`src/rtl/fetch_unit.sv`:
```
// Instruction fetch stage: pulls words from instruction memory at pc and hands them to decode.
// Latency: ir_valid rises one cycle after mem_ack; optional FETCH_PREFETCH_EN adds a one-entry prefetch buffer.
// Backpressure: ir is held while ir_ready=0; fetching stalls until ir (and pbuf, if present) has room.
module fetch_unit (
    input  logic        clk,
    input  logic        rst,
    input  logic [15:0] pc,
    output logic        pc_inc,
    output logic        pc_load,
    output logic [15:0] pc_d,
    output logic        mem_req,
    output logic [15:0] mem_addr,
    input  logic        mem_ack,
    input  logic [15:0] mem_rdata,
    output logic [15:0] ir,
    output logic [15:0] ir_pc,
    output logic        ir_valid,
    input  logic        ir_ready,
    input  logic        redirect,
    input  logic [15:0] redirect_addr
);

    localparam logic [0:0] S_FETCH = 1'b0;
    localparam logic [0:0] S_VALID = 1'b1;

    logic [0:0] state;
    logic       xfer;
    logic       mem_fire;

    assign xfer     = ir_valid & ir_ready;
    assign pc_d     = redirect_addr;
    assign pc_load  = ~rst & redirect;
    assign mem_addr = pc;
    assign ir_valid = (state == S_VALID);
    assign mem_fire = mem_req & mem_ack;
    // pc only advances for a word actually captured; redirect suppresses mem_req, so pc_inc too.
    assign pc_inc   = mem_fire;

`ifdef FETCH_PREFETCH_EN
    logic [15:0] pbuf;
    logic [15:0] pbuf_pc;
    logic        pbuf_valid;

    assign mem_req = ~rst & ~redirect & ((state == S_FETCH) | ~pbuf_valid);

    always_ff @(posedge clk) begin
        if (rst) begin
            state      <= S_FETCH;
            ir         <= 16'h0000;
            ir_pc      <= 16'h0000;
            pbuf       <= 16'h0000;
            pbuf_pc    <= 16'h0000;
            pbuf_valid <= 1'b0;
        end else if (redirect) begin
            state      <= S_FETCH;
            pbuf_valid <= 1'b0;
        end else begin
            case (state)
                S_FETCH: begin
                    if (mem_fire) begin
                        ir    <= mem_rdata;
                        ir_pc <= pc;
                        state <= S_VALID;
                    end
                end
                default: begin
                    // A full pbuf blocks mem_req, so mem_fire and pbuf_valid never coincide here.
                    if (xfer) begin
                        if (pbuf_valid) begin
                            ir         <= pbuf;
                            ir_pc      <= pbuf_pc;
                            pbuf_valid <= 1'b0;
                        end else if (mem_fire) begin
                            ir    <= mem_rdata;
                            ir_pc <= pc;
                        end else begin
                            state <= S_FETCH;
                        end
                    end else if (mem_fire) begin
                        pbuf       <= mem_rdata;
                        pbuf_pc    <= pc;
                        pbuf_valid <= 1'b1;
                    end
                end
            endcase
        end
    end
`else
    assign mem_req = ~rst & ~redirect & (state == S_FETCH);

    always_ff @(posedge clk) begin
        if (rst) begin
            state <= S_FETCH;
            ir    <= 16'h0000;
            ir_pc <= 16'h0000;
        end else if (redirect) begin
            state <= S_FETCH;
        end else begin
            case (state)
                S_FETCH: begin
                    if (mem_fire) begin
                        ir    <= mem_rdata;
                        ir_pc <= pc;
                        state <= S_VALID;
                    end
                end
                default: begin
                    if (xfer) state <= S_FETCH;
                end
            endcase
        end
    end
`endif

endmodule

```
`config.mk`:
```
export PLATFORM = asap7
export DESIGN_NAME = fetch_unit
export DESIGN_NICKNAME = d
export VERILOG_FILES = /design/src/rtl/fetch_unit.sv
export SDC_FILE = /design/constraint.sdc
export NUM_CORES = 1
export LEC_CHECK = 0
export ABC_AREA = 0
export BUFFER_PORTS_ARGS = -buffer_cell BUFx2_ASAP7_75t_R
export CAP_MARGIN = 25
export CORE_MARGIN = 0.75
export CORE_UTILIZATION = 49
export CORNER = TC
export DETAILED_ROUTE_END_ITERATION = 12
export PLACE_DENSITY = 0.87
export SLEW_MARGIN = 20
export SYNTH_ARGS = -nofsm -noshare
export SYNTH_HDL_FRONTEND = slang
export SYNTH_SLANG_ARGS = --single-unit
```
`constraint.sdc`:
```
# times in ps, capacitances in fF
create_clock -name clk -period 340 [get_ports clk]
set_input_delay 68 -clock clk [delete_from_list [all_inputs] [get_ports clk]]
set_output_delay 68 -clock clk [all_outputs]
set_load 1 [all_outputs]
```
`asap7_excerpts/config.mk`:
```
# Excerpt of asap7/config.mk
# The design's config.mk overrides what is set with ?=.
export DONT_USE_CELLS          = *x1p*_ASAP7* *xp*_ASAP7*
export DONT_USE_CELLS          += SDF* ICG*
export IO_PLACER_H             ?= M4
export IO_PLACER_V             ?= M5
export MIN_ROUTING_LAYER       ?= M2
export MIN_CLK_ROUTING_LAYER   ?= M4
export MAX_ROUTING_LAYER       ?= M7
```
`asap7_excerpts/tech.lef`:
```
# Excerpt of asap7/lef/asap7_tech_1x_201209.lef
LAYER M2
  TYPE ROUTING ;
  DIRECTION HORIZONTAL ;
  WIDTH 0.018 ;
  PITCH 0.045 0.036 ;
END M2
LAYER M3
  TYPE ROUTING ;
  DIRECTION VERTICAL ;
  PITCH 0.036 ;
  WIDTH 0.018 ;
END M3
LAYER M4
  TYPE ROUTING ;
  DIRECTION HORIZONTAL ;
  PITCH 0.048 ;
  WIDTH 0.024 ;
END M4
LAYER M5
  TYPE ROUTING ;
  DIRECTION VERTICAL ;
  PITCH 0.048 ;
  WIDTH 0.024 ;
END M5
LAYER M6
  TYPE ROUTING ;
  DIRECTION HORIZONTAL ;
  PITCH 0.064 ;
  WIDTH 0.032 ;
END M6
LAYER M7
  TYPE ROUTING ;
  DIRECTION VERTICAL ;
  PITCH 0.064 ;
  WIDTH 0.032 ;
  TYPE ROUTING ;
  DIRECTION VERTICAL ;
END M7
# Excerpt of asap7/lef/asap7sc7p5t_28_R_1x_220121a.lef
SITE asap7sc7p5t
  CLASS CORE ;
  SIZE 0.054 BY 0.270 ;
END asap7sc7p5t
```
`asap7_excerpts/setRC.tcl`:
```
# Excerpt of asap7/setRC.tcl
# Resistance in kohm and capacitance in fF, per um of wire. Final timing uses extracted values instead.
set_layer_rc -layer M2 -resistance 4.62311E-02 -capacitance 1.84542E-01
set_layer_rc -layer M3 -resistance 3.63251E-02 -capacitance 1.53955E-01
set_layer_rc -layer M4 -resistance 2.03083E-02 -capacitance 1.89434E-01
set_layer_rc -layer M5 -resistance 1.93005E-02 -capacitance 1.71593E-01
set_layer_rc -layer M6 -resistance 1.18619E-02 -capacitance 1.76146E-01
set_layer_rc -layer M7 -resistance 1.25311E-02 -capacitance 1.47030E-01
set_wire_rc -signal -resistance 3.23151E-02 -capacitance 1.73323E-01
set_wire_rc -clock -resistance 5.13971E-02 -capacitance 1.44549E-01
```
`asap7_excerpts/cells.lib`:
```
/* An excerpt, not the whole library; the values are those that the flow read. Cells: for some kinds
   of gate, the type with the most instances after synthesis (run 1). It also covers part of the
   worst setup path after layout (run 1). Some of that path's arcs have their delay table, with only
   the index points near the path's slews and loads. All files have the units and conditions of the
   first. Everything else is left out. */
/* asap7/lib/NLDM/asap7sc7p5t_INVBUF_RVT_TT_nldm_220122.lib.gz */
library (asap7sc7p5t_INVBUF_RVT_TT_nldm_211120) {
  delay_model : table_lookup;
  capacitive_load_unit (1,ff);
  leakage_power_unit : "1pW";
  time_unit : "1ps";
  voltage_unit : "1V";
  input_threshold_pct_fall : 50;
  input_threshold_pct_rise : 50;
  nom_temperature : 25;
  nom_voltage : 0.7;
  output_threshold_pct_fall : 50;
  output_threshold_pct_rise : 50;
  slew_lower_threshold_pct_fall : 10;
  slew_lower_threshold_pct_rise : 10;
  slew_upper_threshold_pct_fall : 90;
  slew_upper_threshold_pct_rise : 90;
  operating_conditions (PVT_0P7V_25C) {
    process : 1;
    temperature : 25;
    voltage : 0.7;
  }
  lu_table_template (delay_template_7x7_x1) {
    variable_1 : input_net_transition;
    variable_2 : total_output_net_capacitance;
  }
  cell (BUFx2_ASAP7_75t_R) {
    area : 0.0729;
    leakage_power () {
      value : 136.426;
    }
    pin (Y) {
      direction : output;
      function : "A";
      max_capacitance : 92.16;
      timing () {
        related_pin : "A";
        timing_sense : positive_unate;
        timing_type : combinational;
        cell_rise (delay_template_7x7_x1) {
          index_1 ("5, 10");
          index_2 ("1.44, 2.88, 5.76");
          values ( \
            "17.1391, 20.4947, 26.5415", \
            "18.9382, 22.2233, 28.3809" \
          );
        }
      }
    }
    pin (A) {
      direction : input;
      capacitance : 0.534279;
      rise_capacitance : 0.534279;
      fall_capacitance : 0.53423;
    }
  }
  cell (INVx1_ASAP7_75t_R) {
    area : 0.04374;
    leakage_power () {
      value : 51.1588;
    }
    pin (Y) {
      direction : output;
      function : "!A";
      max_capacitance : 46.08;
    }
    pin (A) {
      direction : input;
      capacitance : 0.619928;
      rise_capacitance : 0.619928;
      fall_capacitance : 0.619647;
    }
  }
}
/* asap7/lib/NLDM/asap7sc7p5t_SEQ_RVT_TT_nldm_220123.lib */
library (asap7sc7p5t_SEQ_RVT_TT_nldm_220123) {
  lu_table_template (delay_template_7x7) {
    variable_1 : input_net_transition;
    variable_2 : total_output_net_capacitance;
  }
  cell (DFFHQNx1_ASAP7_75t_R) {
    area : 0.2916;
    leakage_power () {
      value : 229.737;
    }
    pin (QN) {
      direction : output;
      function : "IQN";
      max_capacitance : 46.08;
      timing () {
        related_pin : "CLK";
        timing_sense : non_unate;
        timing_type : rising_edge;
        cell_rise (delay_template_7x7) {
          index_1 ("10, 20, 40");
          index_2 ("5.76, 11.52, 23.04, 46.08");
          values ( \
            "74.7336, 98.3684, 144.016, 234.801", \
            "77.9935, 101.628, 147.28, 238.056", \
            "83.3979, 107.046, 152.682, 243.462" \
          );
        }
      }
    }
    pin (CLK) {
      direction : input;
      capacitance : 0.474736;
      rise_capacitance : 0.474467;
      fall_capacitance : 0.474736;
    }
    pin (D) {
      direction : input;
      capacitance : 0.558822;
      rise_capacitance : 0.558822;
      fall_capacitance : 0.555706;
    }
    ff (IQN,IQNN) {
      clocked_on : "CLK";
      next_state : "!D";
    }
  }
}
/* asap7/lib/NLDM/asap7sc7p5t_SIMPLE_RVT_TT_nldm_211120.lib.gz */
library (asap7sc7p5t_SIMPLE_RVT_TT_nldm_211120) {
  lu_table_template (delay_template_7x7_x1) {
    variable_1 : input_net_transition;
    variable_2 : total_output_net_capacitance;
  }
  cell (AND2x2_ASAP7_75t_R) {
    area : 0.08748;
    pin (Y) {
      direction : output;
      function : "(A * B)";
      max_capacitance : 92.16;
      timing () {
        related_pin : "B";
        timing_sense : positive_unate;
        timing_type : combinational;
        cell_rise (delay_template_7x7_x1) {
          index_1 ("10, 20");
          index_2 ("1.44, 2.88");
          values ( \
            "21.042, 24.6474", \
            "24.0901, 27.6689" \
          );
        }
      }
    }
    pin (A) {
      direction : input;
      capacitance : 0.483326;
      rise_capacitance : 0.483326;
      fall_capacitance : 0.470103;
    }
    pin (B) {
      direction : input;
      capacitance : 0.526322;
      rise_capacitance : 0.526025;
      fall_capacitance : 0.526322;
    }
  }
  cell (AND3x4_ASAP7_75t_R) {
    area : 0.20412;
    pin (Y) {
      direction : output;
      function : "(A * B * C)";
      max_capacitance : 184.32;
      timing () {
        related_pin : "A";
        timing_sense : positive_unate;
        timing_type : combinational;
        cell_rise (delay_template_7x7_x1) {
          index_1 ("80, 160");
          index_2 ("2.88, 5.76, 11.52");
          values ( \
            "42.6614, 46.9488, 54.1001", \
            "52.6757, 57.114, 64.2674" \
          );
        }
      }
    }
    pin (A) {
      direction : input;
      capacitance : 0.994911;
      rise_capacitance : 0.993495;
      fall_capacitance : 0.994911;
    }
    pin (B) {
      direction : input;
      capacitance : 0.952843;
      rise_capacitance : 0.952843;
      fall_capacitance : 0.916372;
    }
    pin (C) {
      direction : input;
      capacitance : 0.984791;
      rise_capacitance : 0.984791;
      fall_capacitance : 0.947261;
    }
  }
}
```
The excerpt's cells in the synthesized netlist (run 1)
{"cell_type": "BUFx2", "count": 44, "total_area_um2": 3.208}
{"cell_type": "INVx1", "count": 34, "total_area_um2": 1.487}
{"cell_type": "DFFHQNx1", "count": 33, "total_area_um2": 9.623}
{"cell_type": "AND2x2", "count": 2, "total_area_um2": 0.175}
{"cell_type": "AND3x4", "count": 1, "total_area_um2": 0.204}
{"cell_type": "other types (10)", "count": 110, "total_area_um2": 11.241}
{"cell_type": "all cells", "count": 224, "total_area_um2": 25.938}

Cell delays on the worst setup path of the routed design (run 1)
Loads are pin plus wire capacitance. Wire resistance can move a delay away from a plain table lookup.
{"block": "layout_launch", "kind": "reg2out", "launch_clock_arrival_ps": 50.3}
{"cell_type": "DFFHQNx1", "pins": "CLK to QN", "edge_in_out": "rise to rise", "input_wire_delay_ps": 0.0, "input_slew_ps": 30.1, "fanout": 14, "load_cap_fF": 12.21, "arc_delay_ps": 106.2, "out_arrival_ps": 156.5}
{"cell_type": "AND3x4", "pins": "A to Y", "edge_in_out": "rise to rise", "input_wire_delay_ps": 1.0, "input_slew_ps": 120.0, "fanout": 2, "load_cap_fF": 1.31, "arc_delay_ps": 45.3, "out_arrival_ps": 202.8}
{"cell_type": "AND2x2", "pins": "B to Y", "edge_in_out": "rise to rise", "input_wire_delay_ps": 0.1, "input_slew_ps": 13.8, "fanout": 1, "load_cap_fF": 0.66, "arc_delay_ps": 20.2, "out_arrival_ps": 223.1}
{"cell_type": "BUFx2", "pins": "A to Y", "edge_in_out": "rise to rise", "input_wire_delay_ps": 0.0, "input_slew_ps": 9.1, "fanout": 1, "load_cap_fF": 1.19, "arc_delay_ps": 18.0, "out_arrival_ps": 241.2}
{"block": "layout_capture", "arrival_time_ps": 241.3, "t_required_ps": 272.0, "path_slack_ps": 30.7}

==> results_dict.tcl, run 1 <==
set metrics [dict create \
    clock-sinks 33 \
    io_buffers 88 \
    synth_top_area_share_pct 37.1 \
    fin_crit_sh_pct 91.0 \
    wl_per_cell_um 1.60 \
    slew_headroom_pct 62.5 \
    grt_pass1_wl_um 849 \
    cp.arrival_ps 241 \
    dp_cells 316 \
    nNetsFinal 324 \
    cts_resized 0 \
    core_um2 50.8 \
    cp.depth 3 \
    end_kind "output port" \
    cts_tree "built" \
    numCtsBuffers 5 \
    drv_cap 0 \
    holdPathStages 3 \
    synth_area_leader_cell "DFFHQNx1" \
    routed_via_density 6.13 \
    powerDensity_nw_per_um2 8060 \
    die-area_um2 77.0 \
    gr-total-overflow 0 \
    path_clk_slew_ps 31 \
    syn_area_per_cell_um2 0.116 \
    cp_slowest_stage_delay_ps 106 \
    slowest_stage "DFFHQNx1" \
    synthCells 224 \
    place_congestion 0.508 \
    cts_buffer_depth 2 \
    drv_slew 0 \
    crit_family "flip-flops" \
    yosysSeqAreaShare_pct 37.1 \
    insertion_delay_ps 50 \
    hp-class "primary input to flip-flop" \
    ys_warn_count 1 \
    drtIter0Drc 32 \
    die_y_um 8.78 \
    hold_buffers 0 \
    hold_viol 0 \
    yosys-top-cells-area "DFFHQNx1, AND5x1, BUFx2" \
    first_global_vias 2003 \
    critPathLaunchType "flip-flop" \
    die_w_um 8.78 \
    vias 1986 \
    r2r_cells 3 \
    worstMarginPinSlew_ps 120 \
    drcViolationCount 0 \
    htree_levels 2 \
    dr.pass1.iters 3 \
    critical_path_class "flip-flop to output port" \
    cts-root-buf "BUFx2" \
    start_util_pct 51.1 \
    syn_nets 277 \
    ios 121 \
    area_growth_syn_to_layout_pct 19.1 \
    clock_skew_ps 3.42 \
    period_minus_slack_ps 309 \
    crit_chain "AND3x4, AND2x2, BUFx2" \
    drive_above_1_share_pct 50.0 \
    ant_nets 0 \
    path_max_fanout 14 \
    status "completed" \
    setup_viol 0 \
    diodes 0 \
    wl_m3_um 216 \
    routed_wirelength_um 517 \
    fill_cells 297 \
    cp.buffers_inverters 1 \
    cts_setup_buffers 0 \
    synth.distinct_cells 15 \
    wl_m4_um 77 \
    synth-seq-cells 33 \
    power_leakage_uw 0.0281 \
    gr-usage-all-layers_pct 8.50 \
    syn-cell-area_um2 25.9 \
    m2Wirelength_um 169 \
    rsz0062_at_grt "no" \
    hpwl_um 379 \
    cp.required_ps 272 \
    fmax_ghz 3.23 \
    fin_setup_tns_ps 0 \
    fin_cells 324 \
    worst_ir_drop_vdd_mv 1.82 \
    final_util_pct 60.8 \
    grt_max_degree 36 \
    row_count 26 \
]
-- per-stage QoR --
step | hold slack (ps) | power, uW | area (um2) | worst slack, ps
finish | 49.4 | 249 | 30.9 | 30.7
global route | 47.1 | 255 | 30.9 | 25.9
CTS | 47.3 | 251 | 30.9 | 30.1
detailed placement | 72.6 | 178 | 30.1 | 75.0
global placement | 73.5 | 177 | 30.1 | 75.9
floorplan | 70.4 | 167 | 25.9 | 95.1
-- worst register-to-register path, stage delays in order, from the launching register on --
cell and delay (ps):
DFFHQNx1 106, INVx5 15, OR3x2 75, AO21x2 47
-- worst paths after layout --
| path | startpoint | to | slack (ps) |
|---|---|---|---|
| worst max-delay path | ir_valid | pc_inc | 31 |
| worst min-delay path | mem_rdata[2] | ir[2] | 49 |
| worst max register to register | ir_valid | ir[13] | 95 |
| worst min register to register | ir[3] | ir[3] | 73 |
-- logic make-up after synthesis --
| group | Yosys count | share of synthesized area, % |
|---|---|---|
| buffers and inverters | 88 | 22.4 |
| and+or+nand+nor | 70 | 27.7 |
| DFF | 33 | 37.1 |
| AOI/OAI and AO/OA | 33 | 12.8 |
-- routing by layer --
metal  vias to the layer above  GRT usage, %  share of wire, %
M5                           0          5.47                10
M1                         809             -                 -
M7                           -             0                 0
M6                           0             0                 0
M4                          81          5.85                15
M2                         932          15.0                33
M3                         164          15.8                42
-- layout by cell type (no fill, tap or decap), drive strengths merged --
cell,instances
BUF,100
AO21,33
NOR2,33
AND2,2
AND5,32
AND3,2
DFFHQN,33
OR3,1
INV,36
-- cells in the mapped netlist (all sizes together) --
| master | instances |
|---|---|
| AND2 | 2 |
| NOR2 | 33 |
| AND5 | 32 |
| BUF | 52 |
| OR3 | 1 |
| AND3 | 2 |
| AO21 | 33 |
| DFFHQN | 33 |
| INV | 36 |
-- power breakdown --
part	switching, uW	internal [uW]	total, uW
clock network	38.6	37.9	76.5
logic	21.7	24.1	45.8
registers	4.73	122	127
-- area by class of cell --
cell class              count  area [um2]  area share [%]
clock buffers               8       0.802            2.60
inverters                  36        1.66            5.38
multi-input cells         103        10.5            34.0
flip-flops and latches     33        9.62            31.2
well taps                  52        1.52            4.91
repair buffers             92        6.77            21.9
-- state kept, by name (all words and copies together), names as in the netlist --
signal,flops
ir,16
ir_valid,1
ir_pc,16
Power figures use the tool's default switching activity.
==> run 2: changes to the inputs <==
CORE_ASPECT_RATIO = 1.2   (was unset)
==> run 2 against run 1 <==
Net effect: design area decreased by 0.14%; combinational power about the same; worst hold slack improved by 1.6 ps; wire length shrank 3.1%; clock power shrank 22%; die area increased by 0.11%.
==> results_dict.tcl, run 2 (synthesized netlist as in run 1, its figures left out) <==
set metrics [dict create \
    cts-root-buf "BUFx2" \
    critPathLaunchType "flip-flop" \
    core_um2 51.6 \
    path_max_fanout 13 \
    cts_resized 0 \
    dr.pass1.iters 2 \
    clock-sinks 33 \
    routed_wirelength_um 501 \
    grt_max_degree 36 \
    layout_common_cells "BUFx2, INVx1, NOR2x1, DFFHQNx1, AND5x1" \
    area_growth_syn_to_layout_pct 18.9 \
    drv_cap 0 \
    worstMarginPinSlew_ps 125 \
    wl_per_cell_um 1.52 \
    hpwl_um 361 \
    insertion_delay_ps 50 \
    ant_nets 0 \
    drive_above_1_share_pct 50.0 \
    place_area_um2 30.3 \
    routed_via_density 6.01 \
    cts_tree "built" \
    cp.arrival_ps 237 \
    cp.buffers_inverters 1 \
    gr-usage-all-layers_pct 8.22 \
    cts_setup_buffers 0 \
    slowest_stage "DFFHQNx1" \
    hold_viol 0 \
    fin_setup_tns_ps 0 \
    vias 1984 \
    die-area_um2 77.1 \
    status "completed" \
    fill_cells 306 \
    drcViolationCount 0 \
    numCtsBuffers 5 \
    end_kind "output port" \
    cp_slowest_stage_delay_ps 103 \
    worst_ir_drop_vdd_mv 1.72 \
    cp.required_ps 272 \
    place_congestion 0.480 \
    start_util_pct 50.3 \
    power_leakage_uw 0.0277 \
    fmax_ghz 3.28 \
    die_y_um 9.47 \
    crit_family "flip-flops" \
    rsz0062_at_grt "no" \
    fin_area_um2 30.8 \
    fin_crit_sh_pct 89.7 \
    crit_start "ir_valid" \
    io_buffers 88 \
    cts_buffer_depth 2 \
    setup_viol 0 \
    gr-total-overflow 0 \
    holdCritStartpoint "mem_rdata[2]" \
    crit_chain "AND3x4, AND2x2, BUFx2" \
    die_w_um 8.14 \
    powerDensity_nw_per_um2 7520 \
    row_count 29 \
    drv_slew 0 \
    total_power_uw 232 \
    r2r_start "ir_valid" \
    path_clk_slew_ps 29 \
    hp-class "primary input to flip-flop" \
    first_global_vias 2087 \
    grt_pass1_wl_um 827 \
    hold_buffers 0 \
    critical_path_class "flip-flop to output port" \
    nNetsFinal 324 \
    htree_levels 2 \
    period_minus_slack_ps 305 \
    clock_skew_ps 3.84 \
    ios 121 \
    drtIter0Drc 66 \
    slew_headroom_pct 61.0 \
    final_common_cell "BUFx2" \
    diodes 0 \
]
-- run 2: per-layer routing --
layer | up-vias | global-route usage [%] | routed length (um) | part of all wire, %
M3 | 132 | 17.3 | 245 | 49
M1 | 809 | - | - | -
M7 | - | 0 | 0 | 0
M6 | 0 | 0.432 | 0 | 0
M5 | 10 | 4.65 | 42 | 8.4
M2 | 962 | 14.7 | 167 | 33
M4 | 71 | 3.32 | 45 | 9.0
-- run 2: power by group --
part / leakage (uW) / internal (uW) / switching (uW)
registers: 0.00735 / 122 / 4.65
logic: 0.0198 / 24.1 / 21.9
clock network: 0.000546 / 23.6 / 35.9
-- run 2: layout make-up --
type / count / area (um2) / share of cell area, %
repair buffers: 92 / 6.77 / 21.9
multi-input cells: 103 / 10.5 / 34.1
inverters: 36 / 1.66 / 5.39
clock buffers: 8 / 0.583 / 1.89
well taps: 58 / 1.69 / 5.48
flip-flops and latches: 33 / 9.62 / 31.2
-- run 2: final timing paths --
path | cells after the start | slack [ps] | to
max | 3 | 35 | pc_inc
min reg2reg | 2 | 73 | ir[2]
max reg2reg | 3 | 94 | ir_pc[7]
min | 3 | 51 | ir[2]
-- run 2: stage by stage --
step	util (%)	setup slack (ps)	instances	hold WS, ps
after global placement	58.6	75.2	322	73.2
after floorplan	-	95.1	224	70.4
after global routing	59.8	26.7	330	47.3
after CTS	59.8	33.9	330	49.3
final	59.8	35.0	330	50.9
after detailed placement	58.6	75.2	322	72.6
-- run 2: worst reg2reg max path, stage delays in order (launching register included) --
cell,delay [ps]
DFFHQNx1,103
INVx5,15
OR3x2,73
AO21x2,52
==> run 3: changes to the inputs <==
HOLD_SLACK_MARGIN = 2.0   (was unset)
MAX_ROUTING_LAYER = M5   (was unset)
==> run 3 against run 2 <==
Net effect: sequential cell count stayed put; critical endpoint unchanged; combinational power hardly changed; critical path type unchanged; sequential share of layout area hardly changed.
==> results_dict.tcl, run 3 (synthesized netlist as in run 1, its figures left out) <==
set metrics [dict create \
    status "completed" \
    grt_max_degree 36 \
    gr-usage-all-layers_pct 10.3 \
    seq_area_um2 9.62 \
    path_clk_slew_ps 28 \
    fin_setup_tns_ps 0 \
    total_power_uw 231 \
    die-area_um2 77.1 \
    routed_via_density 6.13 \
    slowest_stage "DFFHQNx1" \
    ant_nets 0 \
    cts_setup_buffers 0 \
    drtIter0Drc 18 \
    io_buffers 88 \
    fin_crit_sh_pct 89.4 \
    routed_wirelength_um 491 \
    wl_m4_um 47 \
    final_common_cell "BUFx2" \
    dp_cells 322 \
    clock-sinks 33 \
    row_count 29 \
    core_um2 51.6 \
    numCtsBuffers 5 \
    htree_levels 2 \
    first_global_vias 2038 \
    crit_chain "AND3x4, AND2x2, BUFx2" \
    setup_viol 0 \
    cts_tree "built" \
    ios 121 \
    m2Wirelength_um 164 \
    path_max_fanout 13 \
    final_util_pct 59.7 \
    cts-root-buf "BUFx2" \
    hold_viol 0 \
    fmax_ghz 3.29 \
    vias 2017 \
    cp.arrival_ps 236 \
    place_congestion 0.515 \
    die_w_um 8.14 \
    ff2ff_setup_slack_ps 96 \
    dr.pass1.iters 2 \
    rsz0062_at_grt "no" \
    drv_slew 0 \
    end_kind "output port" \
    area_growth_syn_to_layout_pct 18.8 \
    hp-class "primary input to flip-flop" \
    drv_cap 0 \
    finalHoldWorstSlack_ps 51.6 \
    worstMarginPinSlew_ps 130 \
    worst_ir_drop_vdd_mv 1.83 \
    slew_headroom_pct 59.4 \
    layout_common_cells "BUFx2, INVx1, NOR2x1, DFFHQNx1, AND5x1" \
    hold_buffers 0 \
    fin_cells 329 \
    critical_path_class "flip-flop to output port" \
    cp.required_ps 272 \
    powerDensity_nw_per_um2 7510 \
    insertion_delay_ps 49 \
    drive_above_1_share_pct 49.8 \
    fill_cells 321 \
    grt_pass1_wl_um 793 \
    clock_skew_ps 3.38 \
    multi_input_area_um2 10.5 \
    cp.buffers_inverters 1 \
    critPathLaunchType "flip-flop" \
    cts_resized 0 \
    power_leakage_uw 0.0277 \
    gr-total-overflow 0 \
    nNetsFinal 324 \
    die_y_um 9.47 \
    period_minus_slack_ps 304 \
    cp_slowest_stage_delay_ps 102 \
    diodes 0 \
    highest_layer "M5" \
    wl_per_cell_um 1.49 \
    cts_buffer_depth 2 \
    drcViolationCount 0 \
    wl_m3_um 233 \
    start_util_pct 50.3 \
    hpwl_um 353 \
    crit_family "flip-flops" \
]
[run 3: final timing paths]
check / from / to / cells after the start
setup / recovery: ir_valid / pc_inc / 3
hold / removal: mem_rdata[3] / ir[3] / 3
setup reg to reg: ir_valid / ir[0] / 3
hold reg to reg: ir[2] / ir[2] / 2
[run 3: area by class of cell]
type,count,area share (%)
Timing Repair Buffer,92,22.0
Multi-Input combinational cell,103,34.1
Clock buffer,7,1.80
Inverter,36,5.40
Tap cell,58,5.49
Sequential cell,33,31.2
[run 3: metrics by stage]
step                instance area [um2]  setup slack (ps)
global placement                   30.3              75.5
CTS                                30.8              34.5
floorplan                          25.9              95.1
global route                       30.8              26.8
finish                             30.8              36.0
detailed placement                 30.3              73.8
[run 3: tightest hold or removal path, delay by kind of cell]
family                 cells  cell delay [ps]
AO/OA/AOI/OAI              1               17
buffers and inverters      1               15
AND/OR/NAND/NOR            1               18
[run 3: power breakdown]
group / internal [uW] / leakage (uW) / total [uW] / switching (uW)
Clock: 23.2 / 0.000546 / 58.9 / 35.6
Combinational: 24.1 / 0.0198 / 45.9 / 21.8
Sequential: 122 / 0.00735 / 127 / 4.65
Total: 169 / 0.0277 / 231 / 62.1
[run 3: routing by layer]
| metal | global-route usage (%) | vias to the layer above |
|---|---|---|
| M1 | - | 808 |
| M2 | 14.5 | 964 |
| M3 | 15.9 | 162 |
| M4 | 3.27 | 83 |
| M5 | 4.93 | 0 |
| M6 | - | 0 |
| M7 | - | - |
